### src/rtl/ped_signal_ctrl.sv
// Pedestrian WALK / flashing DON'T WALK controller slaved to the vehicle lamp FSM, with sticky illegal-lamp fault.
// Latency: WALK asserts on the same edge that samples vehicle green entry; all outputs decode registered state only.
// Backpressure: none; inputs are sampled every edge. Optional countdown display via `PED_COUNTDOWN_EN`.

// One crossing channel: request latch, DONT_WALK/WALK/FLASH FSM and its phase counter.
module ped_chan #(
    parameter int WALK_CYCLES  = 8,
    parameter int FLASH_CYCLES = 6
) (
    input  logic       clk,
    input  logic       rst,
    input  logic [2:0] light,
    input  logic       req,
    input  logic       force_off,
    output logic       walk,
    output logic       dont_walk,
    output logic [5:0] countdown,
    output logic       pend
);

    localparam logic [2:0] LAMP_RED    = 3'b100;
    localparam logic [2:0] LAMP_YELLOW = 3'b010;
    localparam logic [2:0] LAMP_GREEN  = 3'b001;

    typedef enum logic [1:0] {
        DONT_WALK = 2'd0,
        WALK      = 2'd1,
        FLASH     = 2'd2
    } state_t;

    state_t     state, state_nxt;
    logic [5:0] cnt, cnt_nxt;
    logic       pend_q, pend_nxt;
    logic [2:0] prev;
    logic       green_entry;

    // State, counter, request latch and previous-lamp registers.
    always_ff @(posedge clk or negedge rst) begin
        if (!rst) begin
            state  <= DONT_WALK;
            cnt    <= 6'd0;
            pend_q <= 1'b0;
            prev   <= LAMP_RED;
        end else begin
            state  <= state_nxt;
            cnt    <= cnt_nxt;
            pend_q <= pend_nxt;
            prev   <= light;
        end
    end

    // Next-state: serve a latched or same-edge request on green entry, shorten
    // WALK on yellow, abort on red; a fault overrides everything.
    always_comb begin
        state_nxt   = state;
        cnt_nxt     = cnt;
        pend_nxt    = pend_q;
        green_entry = (light == LAMP_GREEN) && (prev != LAMP_GREEN);

        case (state)
            DONT_WALK: begin
                if (green_entry && (pend_q || req)) begin
                    state_nxt = WALK;
                    cnt_nxt   = 6'(WALK_CYCLES - 1);
                    pend_nxt  = 1'b0;
                end else begin
                    pend_nxt  = pend_q | req;
                end
            end
            WALK: begin
                // Requests arriving while the crossing is already open are dropped.
                if (light == LAMP_RED) begin
                    state_nxt = DONT_WALK;
                    cnt_nxt   = 6'd0;
                end else if (light == LAMP_YELLOW || cnt == 6'd0) begin
                    state_nxt = FLASH;
                    cnt_nxt   = 6'(FLASH_CYCLES);
                end else begin
                    cnt_nxt   = cnt - 6'd1;
                end
            end
            FLASH: begin
                pend_nxt = pend_q | req;
                if (light == LAMP_RED || cnt == 6'd1) begin
                    state_nxt = DONT_WALK;
                    cnt_nxt   = 6'd0;
                end else begin
                    cnt_nxt   = cnt - 6'd1;
                end
            end
            default: begin
                state_nxt = DONT_WALK;
                cnt_nxt   = 6'd0;
            end
        endcase

        if (force_off) begin
            state_nxt = DONT_WALK;
            cnt_nxt   = 6'd0;
            pend_nxt  = 1'b0;
        end
    end

    // Lamp decode from registered state; the flashing lamp is lit on odd counts.
    always_comb begin
        walk      = 1'b0;
        dont_walk = 1'b1;
        countdown = 6'd0;
        pend      = pend_q;
        case (state)
            WALK: begin
                walk      = 1'b1;
                dont_walk = 1'b0;
            end
            FLASH: begin
                dont_walk = cnt[0];
`ifdef PED_COUNTDOWN_EN
                countdown = cnt;
`else
                countdown = 6'd0;
`endif
            end
            default: ;
        endcase
    end

endmodule

// Top: fault monitor over both lamp inputs plus one channel per axis.
module ped_signal_ctrl #(
    parameter int WALK_CYCLES  = 8,
    parameter int FLASH_CYCLES = 6
) (
    input  logic       clk,
    input  logic       rst,
    input  logic [2:0] light_ns,
    input  logic [2:0] light_ew,
    input  logic       ped_req_ns,
    input  logic       ped_req_ew,
    output logic       walk_ns,
    output logic       walk_ew,
    output logic       dont_walk_ns,
    output logic       dont_walk_ew,
    output logic [5:0] countdown_ns,
    output logic [5:0] countdown_ew,
    output logic       pend_ns,
    output logic       pend_ew,
    output logic       fault
);

    localparam logic [2:0] LAMP_RED    = 3'b100;
    localparam logic [2:0] LAMP_YELLOW = 3'b010;
    localparam logic [2:0] LAMP_GREEN  = 3'b001;

    logic illegal;
    logic fault_nxt;

    function automatic logic lamp_legal(input logic [2:0] l);
        return (l == LAMP_RED) || (l == LAMP_YELLOW) || (l == LAMP_GREEN);
    endfunction

    // Illegal when a lamp code is malformed or both axes show non-red together.
    always_comb begin
        illegal   = !lamp_legal(light_ns) || !lamp_legal(light_ew) ||
                    ((light_ns != LAMP_RED) && (light_ew != LAMP_RED));
        fault_nxt = fault | illegal;
    end

    // Sticky fault flag; only reset clears it.
    always_ff @(posedge clk or negedge rst) begin
        if (!rst) begin
            fault <= 1'b0;
        end else begin
            fault <= fault_nxt;
        end
    end

    // Channels are forced off on the same edge the fault is first seen.
    ped_chan #(
        .WALK_CYCLES (WALK_CYCLES),
        .FLASH_CYCLES(FLASH_CYCLES)
    ) u_ns (
        .clk      (clk),
        .rst      (rst),
        .light    (light_ns),
        .req      (ped_req_ns),
        .force_off(fault_nxt),
        .walk     (walk_ns),
        .dont_walk(dont_walk_ns),
        .countdown(countdown_ns),
        .pend     (pend_ns)
    );

    ped_chan #(
        .WALK_CYCLES (WALK_CYCLES),
        .FLASH_CYCLES(FLASH_CYCLES)
    ) u_ew (
        .clk      (clk),
        .rst      (rst),
        .light    (light_ew),
        .req      (ped_req_ew),
        .force_off(fault_nxt),
        .walk     (walk_ew),
        .dont_walk(dont_walk_ew),
        .countdown(countdown_ew),
        .pend     (pend_ew)
    );

endmodule

### config.mk
export PLATFORM = ihp-sg13g2
export DESIGN_NAME = ped_signal_ctrl
export DESIGN_NICKNAME = d
export VERILOG_FILES = /design/src/rtl/ped_signal_ctrl.sv
export SDC_FILE = /design/constraint.sdc
export NUM_CORES = 1
export LEC_CHECK = 0
export ABC_AREA = 1
export BUFFER_PORTS_ARGS = -buffer_cell sg13g2_buf_2
export CAP_MARGIN = 15
export CORE_MARGIN = 17
export CORE_UTILIZATION = 52
export CTS_BUF_LIST = sg13g2_buf_8
export CTS_CLUSTER_SIZE = 7
export DETAILED_ROUTE_END_ITERATION = 7
export PLACE_DENSITY = 0.79
export SYNTH_ARGS = -nofsm -noshare
export SYNTH_HDL_FRONTEND = slang
export SYNTH_SLANG_ARGS = --single-unit
### constraint.sdc
create_clock -name clk -period 0.9 [get_ports clk]
set_input_delay 0.045 -clock clk [delete_from_list [all_inputs] [get_ports clk]]
set_output_delay 0.045 -clock clk [all_outputs]
set_load 0.005 [all_outputs]
==> flow_summary.ini, run 1 <==
[status]
status = finished with violations
violations = negative setup slack

[cells_and_area]
drive_gt1_frac = 0.253
nets = 306
final_common_cell = buf_1
mostFrequentLayoutCells = buf_1 (69), nand2_1 (30), inv_1 (27)
regArea_mm2 = 0.00124
fillers = 219
antenna_cells = 0
area_growth_syn_to_layout_pct = 34.8
fin_util = 0.744
final_area_mm2 = 0.00360
multi_input_area_mm2 = 0.00124

[floorplan]
io_pins = 29
n_tap_cell = 0
fp.dieH_um = 106
core.rowCount = 18
dieArea_mm2 = 0.0112
core_area_mm2 = 0.00483
die_w_um = 106
start_util = 0.552

[pwr]
p_total_mw = 2.27
p_leak_nw = 102
pwr_density_cell_mw_per_mm2 = 631
ir_drop_mv = 7.68

[routing]
wl_metal4_um = 138
vias = 1463
drc = 0
drtIter0Drc = 74
wl_metal3_mm = 2.06
wirelength_mm = 5.06
wire_per_inst_um = 17.0
firstDrtPassIters = 4
wl_metal2_mm = 2.86
avgViaCountPerCell = 4.93
ant_nets = 0
top_layer_used = Metal4

[clock_network]
path_clk_slew_ps = 30
cts_tree = built
clk_latency_ps = 140
root_buffer = buf_8
clock-sinks = 25
cts.path.max_buffers = 2
cts-hold-fix-buffers = 0
cts_buffers = 5
htree_levels = 2

[timing]
rsz0062_at_grt = true
period_share = 1.14
setup_viol = 16
hold_viol = 0
fmax_mhz = 977
skew_ps = 3.33
worst_slack_ps = -123
whs_ps = 11.6
max-slew-margin-rel = 0.927
drv_fanout = 0
fin_crit_ps = 1020
finalSetupTns_ps = -1350
tightestPinTransition_ps = 184
slew_viol_final = 0

[setup_path]
worstPathRequired_ps = 930
crit_type = register to register
crit_path_end_kind = register
crit_path_start_kind = register
crit_fanout = 4
arrival_ps = 1050

[placement]
io_buffers = 16
place_congestion = 0.489
hpwl_mm = 3.99
postPlaceCellArea_mm2 = 0.00330

[logic_synthesis]
ys_ff_latch = 25
synth.distinct_cells = 26
yosysWarningCount = 1
seq_area_frac_synth = 0.459
avgSynthCellArea_um2 = 13.2
postSynthCellCount = 202
syn-cell-area_mm2 = 0.00267

[global_route]
grt_pass1_wl_mm = 8.46
grt_start_max_net_pins = 9
antenna_found_initial = 0
grt_remaining_overflow = 0
track_usage = 0.0682
grt_pass1_vias = 1534

[hold_path]
hp-class = input port to register

[job]
maxCapViolCount = 0
-- path summary, 6_finish.rpt --
check                                 to   startpoint  depth (start not counted)  slack [ps]
setup reg to reg           u_ns.state[1]  u_ns.cnt[4]                          9        -120
hold / removal              u_ew.prev[0]  light_ew[0]                          1          10
hold reg to reg                u_ns.pend    u_ns.pend                          2         320
min in group asynchronous    u_ns.cnt[0]          rst                          1         150
setup / recovery           u_ns.state[1]  u_ns.cnt[4]                          9        -120
max in group asynchronous   u_ew.prev[0]          rst                          2         490
-- registers in the layout, indices dropped and copies added, names as in the netlist --
register,flops
u_ew.cnt,6
u_ns.cnt,6
u_ew.prev,3
u_ns.prev,3
u_ew.state,2
u_ns.state,2
fault,1
u_ew.pend,1
u_ns.pend,1
-- report_power, final --
part           switching [mW]  internal, mW
clock network           0.271         0.420
registers             0.00183          1.50
logic                  0.0495        0.0274
total                   0.323          1.95
-- synthesized netlist by cell type --
library cell  number  area, um^2
xnor2_1            2        29.0
inv_1             28         152
a21oi_1           14         127
a22oi_1            1        10.8
nor3_1             4        36.3
nor2b_2            1        12.7
nand2_1           39         283
and2_1             1        9.07
nand4_1            4        43.5
nand2_2            4        43.5
a21oi_2            1        14.5
a221oi_1           2        29.0
nand2b_2           1        14.5
buf_1             13        94.3
nand2b_1           4        36.3
nor3_2             1        16.3
nor2b_1            8        72.6
tielo              1        7.26
nor2_2             3        32.7
inv_2              1        7.26
o21ai_1            7        63.5
dfrbpq_1          25        1220
inv_4              4        43.5
nand3_1            8        72.6
nor2_1            23         167
nand3b_1           2        25.4
-- stage by stage --
step / std cells / setup WS (ps)
global route: 297 / -243
detailed placement: 279 / -168
CTS: 294 / -110
global placement: 279 / -161
finish: 297 / -123
floorplan: 213 / -46.8
-- layout make-up --
cell class | count | area share
clock inverter | 3 | 0.00454
multi-input combinational | 130 | 0.344
timing repair buffer | 89 | 0.193
inverter | 33 | 0.0585
tie | 12 | 0.0242
clock buffer | 5 | 0.0328
sequential | 25 | 0.343
-- cells by family (layout without fill, tap and decap cells) --
kind of cell	Yosys count	count (layout)	share of synthesized area
AOI/OAI and AO/OA	25	25	0.0918
buffers and inverters	46	130	0.111
xor gates and xnor gates	2	2	0.0109
DFF	25	25	0.459
other	1	12	0.00272
and+or+nand+nor	103	103	0.324
-- metal layers --
metal / global-route usage / vias up
Metal1: - / 823
Metal2: 0.182 / 614
Metal3: 0.101 / 26
Metal4: 0 / 0
Metal5: 0 / -
-- critical path, cell delays in order, from the launching register on --
cell and delay, ps:
dfrbpq_1 180, inv_1 60, nand3_1 120, o21ai_1 120
nor2b_1 120, nand2b_2 100, nand2_2 90, inv_4 40
nor2_2 40, nor2_2 40
-- what timing repair did --
action	4_1_cts	5_1_grt
setup buffers	9	3
gates resized for setup	18	8
pin swaps	18	4
endpoints found under the setup margin	16	16
Power figures use the tool's default switching activity.
==> inputs of run 2 (changes only) <==
- CTS_CLUSTER_DIAMETER: unset -> 100
- SETUP_SLACK_MARGIN: unset -> 0.2
- TNS_END_PERCENT: unset -> 50
==> run 2 against run 1 <==
The flow still finishes with violations (negative setup slack). Via count rose by 0.96%. Design area is 0.81% higher. Worst setup slack got worse by 26 ps. Routed wire length rose by 5.1%. Die area unchanged. Combinational power grew 12%. Core utilization increased by 0.60 points. Sequential share of layout area fell by 0.22 points. Clock power rose by 3.2%. Register-to-register slack got worse by 30 ps. Maximum frequency fell by 2.5%. Non-clock buffer count down 5.
==> flow_summary.ini, run 2 (same netlist as run 1, synthesis figures left out) <==
[setup_path]
worstRegToRegCells = 9
crit_path_cell_trace = nor2_2 > nand3_1 > o21ai_1 > nor2b_1 > nand2b_2 > nand2_2 > inv_4 > nor2_2 > nor2_2
slowest_stage = dfrbpq_2
worstSetupStartpoint = u_ns.cnt[2]
crit_type = register to register
crit_path_start_kind = register
slowest_delay_ps = 180
timing.rr.start = u_ns.cnt[2]
r2r_setup_slack_ps = -150
r2r_end = u_ns.state[1]
crit_path_end_kind = register
worstPathRequired_ps = 930
arrival_ps = 1080
crit_fanout = 4
crit_top_cell = nor2_2

[timing]
worst_slack_ps = -149
tightestPinTransition_ps = 175
period_share = 1.17
slew_viol_final = 0
skew_ps = 5.41
fin_crit_ps = 1050
finalSetupTns_ps = -1520
setup_viol = 16
rsz0062_at_grt = true
drv_fanout = 0
max-slew-margin-rel = 0.930
fmax_mhz = 953
hold_viol = 0

[placement]
dp_slack_ps = -185
place_congestion = 0.490
hpwl_mm = 4.04
io_buffers = 16

[status]
status = finished with violations
violations = negative setup slack

[global_route]
grt_pass1_wl_mm = 8.37
grt_util_metal4 = 0
track_usage = 0.0683
grt_pass1_vias = 1492
metal3_usage = 0.100
grt_use_metal2 = 0.183
gr-max-usage-layer = Metal2
grt_start_max_net_pins = 9
antenna_found_initial = 0
grt_remaining_overflow = 0

[floorplan]
core_area_mm2 = 0.00483
n_tap_cell = 0
core.rowCount = 18
fp.dieH_um = 106
io_pins = 29
start_util = 0.552
die_w_um = 106
dieArea_mm2 = 0.0112

[clock_network]
clk_latency_ps = 150
clock-sinks = 25
root_buffer = buf_8
cts_buffers = 5
path_clk_slew_ps = 30
htree_levels = 2
cts_tree = built
cts.path.max_buffers = 2

[routing]
avgViaCountPerCell = 5.06
drtIter0Drc = 89
wirelength_mm = 5.32
ant_nets = 0
wire_per_inst_um = 18.2
drc = 0
vias = 1477
firstDrtPassIters = 7

[cells_and_area]
largestRegisters = u_ew.cnt (6), u_ns.cnt (6)
final_common_cell = buf_1
antenna_cells = 0
drive_gt1_frac = 0.277
nets = 301
mostFrequentLayoutCells = buf_1 (57), nand2_1 (35), inv_1 (26)
area_growth_syn_to_layout_pct = 35.9

[hold_path]
hold_path_depth = 1
min-delay-start = light_ew[1]
whs_endpoint = u_ew.prev[1]
hp-class = input port to register

[pwr]
ir_drop_mv = 7.68
p_leak_nw = 104
pwr_density_cell_mw_per_mm2 = 635

[job]
maxCapViolCount = 0
==> run 2: metrics by stage <==
step	power, mW	hold slack, ps	std cells	instance area [um^2]	utilization
after detailed placement	1.59	158	278	3290	0.681
final	2.30	11.8	292	3630	0.750
after CTS	2.29	8.33	290	3510	0.727
after floorplan	1.55	77.2	213	2770	-
after global placement	1.59	156	278	3290	0.681
after global routing	2.36	2.10	292	3630	0.750
==> run 2: critical path: cells and delay by family (launching register included) <==
family / cells / cell delay [ps]
AO/OA/AOI/OAI: 1 / 140
buffers and inverters: 1 / 50
flip-flops: 1 / 180
AND/OR/NAND/NOR: 7 / 570
==> run 2: how the worst max path moves through the flow <==
stage	endpoint	slack [ps]
floorplan	u_ns.state[1]	-50
global placement	u_ns.cnt[2]	-160
detailed placement	u_ns.state[0]	-180
CTS	u_ns.state[1]	-110
global route	u_ns.state[1]	-240
finish	u_ns.state[1]	-150
==> run 2: cell type report <==
class	instances	area [um^2]
Inverter	33	212
Fill cell	213	1210
Sequential cell	25	1240
Clock inverter	3	16.3
Timing Repair Buffer	84	720
Tie cell	12	87.1
Multi-Input combinational cell	130	1240
Clock buffer	5	118
==> run 2: report_power, final <==
| group | internal, mW | switching, mW | total (mW) |
|---|---|---|---|
| Combinational | 0.0357 | 0.0502 | 0.0860 |
| Clock | 0.421 | 0.292 | 0.713 |
| Sequential | 1.50 | 0.00168 | 1.50 |
| Total | 1.96 | 0.344 | 2.30 |
==> run 2: metal layers <==
layer	share of wire	wire length (um)
Metal2	0.56	2960
Metal3	0.41	2190
Metal4	0.032	170
Metal5	0	0
==> run 2: repair_timing <==
action / 4_1_cts / 5_1_grt
setup buffers: 4 / 1
pin swaps: 10 / 12
hold buffers: 0 / 1
endpoints found under the setup margin: 20 / 22
endpoints found under the hold margin: 0 / 1
resized for setup: 17 / 18
==> inputs of run 3 (changes only) <==
- CORE_UTILIZATION: 52 -> 45
- PLACE_DENSITY: 0.79 -> 0.7
==> run 3 against run 2 <==
The run still ends with negative setup slack unresolved. Sequential share of layout area decreased by 0.25 points. Critical path depth increased by 1. Via count fell by 1.2%. Design area up 0.45%. Hold slack about the same. Core utilization shrank 8.6 points. Cell count is 2.1% higher. Highest routed layer unchanged. Sequential cell count did not move. Clock-buffer cell count stayed put. Clock power down 4.1%. Clock skew down 3.8 ps.
==> flow_summary.ini, run 3 (same netlist as run 1, synthesis figures left out) <==
[status]
status = finished with violations
violations = negative setup slack

[clock_network]
path_clk_slew_ps = 30
cts.path.max_buffers = 2
root_buffer = buf_8
clock-sinks = 25
cts_tree = built
clk_latency_ps = 140
cts_buffers = 5
htree_levels = 2

[hold_path]
hp-class = input port to register

[setup_path]
crit_path_start_kind = register
worstPathRequired_ps = 920
crit_fanout = 3
crit_path_end_kind = register
arrival_ps = 1070
crit_type = register to register

[routing]
avgViaCountPerCell = 4.90
wirelength_mm = 5.15
drtIter0Drc = 52
ant_nets = 0
wire_per_inst_um = 17.3
drc = 0
vias = 1459
firstDrtPassIters = 4

[cells_and_area]
nets = 307
drive_gt1_frac = 0.235
fin_util = 0.665
fillers = 295
area_growth_syn_to_layout_pct = 36.5
antenna_cells = 0
mostFrequentLayoutCells = buf_1 (66), nand2_1 (34), inv_1 (28)
largestRegisters = u_ew.cnt (6), u_ns.cnt (6)
final_common_cell = buf_1

[timing]
worst_slack_ps = -148
setup_viol = 16
tightestPinTransition_ps = 179
skew_ps = 1.65
fin_crit_ps = 1050
period_share = 1.16
slew_viol_final = 0
fmax_mhz = 955
max-slew-margin-rel = 0.929
drv_fanout = 0
rsz0062_at_grt = true
hold_viol = 0

[global_route]
antenna_found_initial = 0
track_usage = 0.0613
grt_pass1_vias = 1485
grt_remaining_overflow = 0
grt_pass1_wl_mm = 8.39
grt_start_max_net_pins = 9

[floorplan]
n_tap_cell = 0
start_util = 0.487
die_w_um = 111
dieArea_mm2 = 0.0123
fp.dieH_um = 111
core.rowCount = 19
io_pins = 29
core_area_mm2 = 0.00548

[pwr]
p_comb_frac = 0.041
power.share.switching = 0.139
pwr_density_cell_mw_per_mm2 = 626
p_sw_mw = 0.318
p_total_mw = 2.28
seqPwrFrac = 0.659
power_frac_clock = 0.300
p_int_mw = 1.96
p_leak_nw = 137
ir_drop_mv = 8.22

[placement]
io_buffers = 16
hpwl_mm = 3.93
place_congestion = 0.494

[job]
maxCapViolCount = 0
==> run 3: final timing paths <==
path	start	endpoint	slack (ps)	cells after the start
hold / removal	light_ew[1]	u_ew.prev[1]	10	1
hold reg to reg	u_ns.pend	u_ns.pend	320	2
min in group asynchronous	rst	u_ns.cnt[1]	140	1
max in group asynchronous	rst	u_ns.state[1]	520	2
setup reg to reg	u_ew.cnt[0]	u_ew.cnt[4]	-150	10
setup / recovery	u_ew.cnt[0]	u_ew.cnt[4]	-150	10
==> run 3: power by group through the flow <==
stage               registers (mW)  clock network (mW)  logic [mW]
global route                  1.50               0.746       0.104
global placement              1.52                   0      0.0722
finish                        1.50               0.684      0.0925
floorplan                     1.52                   0      0.0357
detailed placement            1.52                   0      0.0735
CTS                           1.50               0.693      0.0743
==> run 3: layout make-up <==
cell class | instances | area [um^2] | share of cell area
flip-flops and latches | 25 | 1230 | 0.339
multi-input cells | 130 | 1220 | 0.335
repair buffers | 90 | 758 | 0.208
inverters | 33 | 209 | 0.0573
clock buffers | 5 | 118 | 0.0324
tie cells | 12 | 87.1 | 0.0239
clock inverters | 3 | 16.3 | 0.00448
==> run 3: critical path: stages, from the launching register on <==
cell,delay (ps)
dfrbpq_2,190
nor2_2,70
buf_1,70
buf_1,70
buf_1,70
buf_1,110
nand2_2,70
nor2_1,60
nand2_1,90
nand2_1,70
a21oi_2,60
==> run 3: metal layers <==
layer | up-vias | routed length (um) | track usage
Metal1 | 823 | - | -
Metal4 | 0 | 73 | 0
Metal5 | - | 0 | 0
Metal2 | 614 | 2910 | 0.159
Metal3 | 22 | 2170 | 0.0941
==> run 3: repair_timing <==
action | CTS | global route
hold buffers | 0 | 2
endpoints found under the setup margin | 20 | 23
gates cloned | 0 | 0
pin swaps | 7 | 4
resized for setup | 9 | 13
endpoints found under the hold margin | 0 | 2
setup buffers | 10 | 0
==> run 3: metrics by stage <==
stage          instance area [um^2]  hold slack (ps)  cells  setup TNS, ps  setup WS [ps]
3_5_place_dp                   3290              158    278          -2080           -173
5_1_grt                        3640             2.24    298          -3100           -245
4_1_cts                        3530             4.12    296          -1300           -121
2_1_floorplan                  2770             77.2    213           -165          -46.8
6_report                       3640             11.6    298          -1500           -148
3_3_place_gp                   3290              156    278          -1750           -152
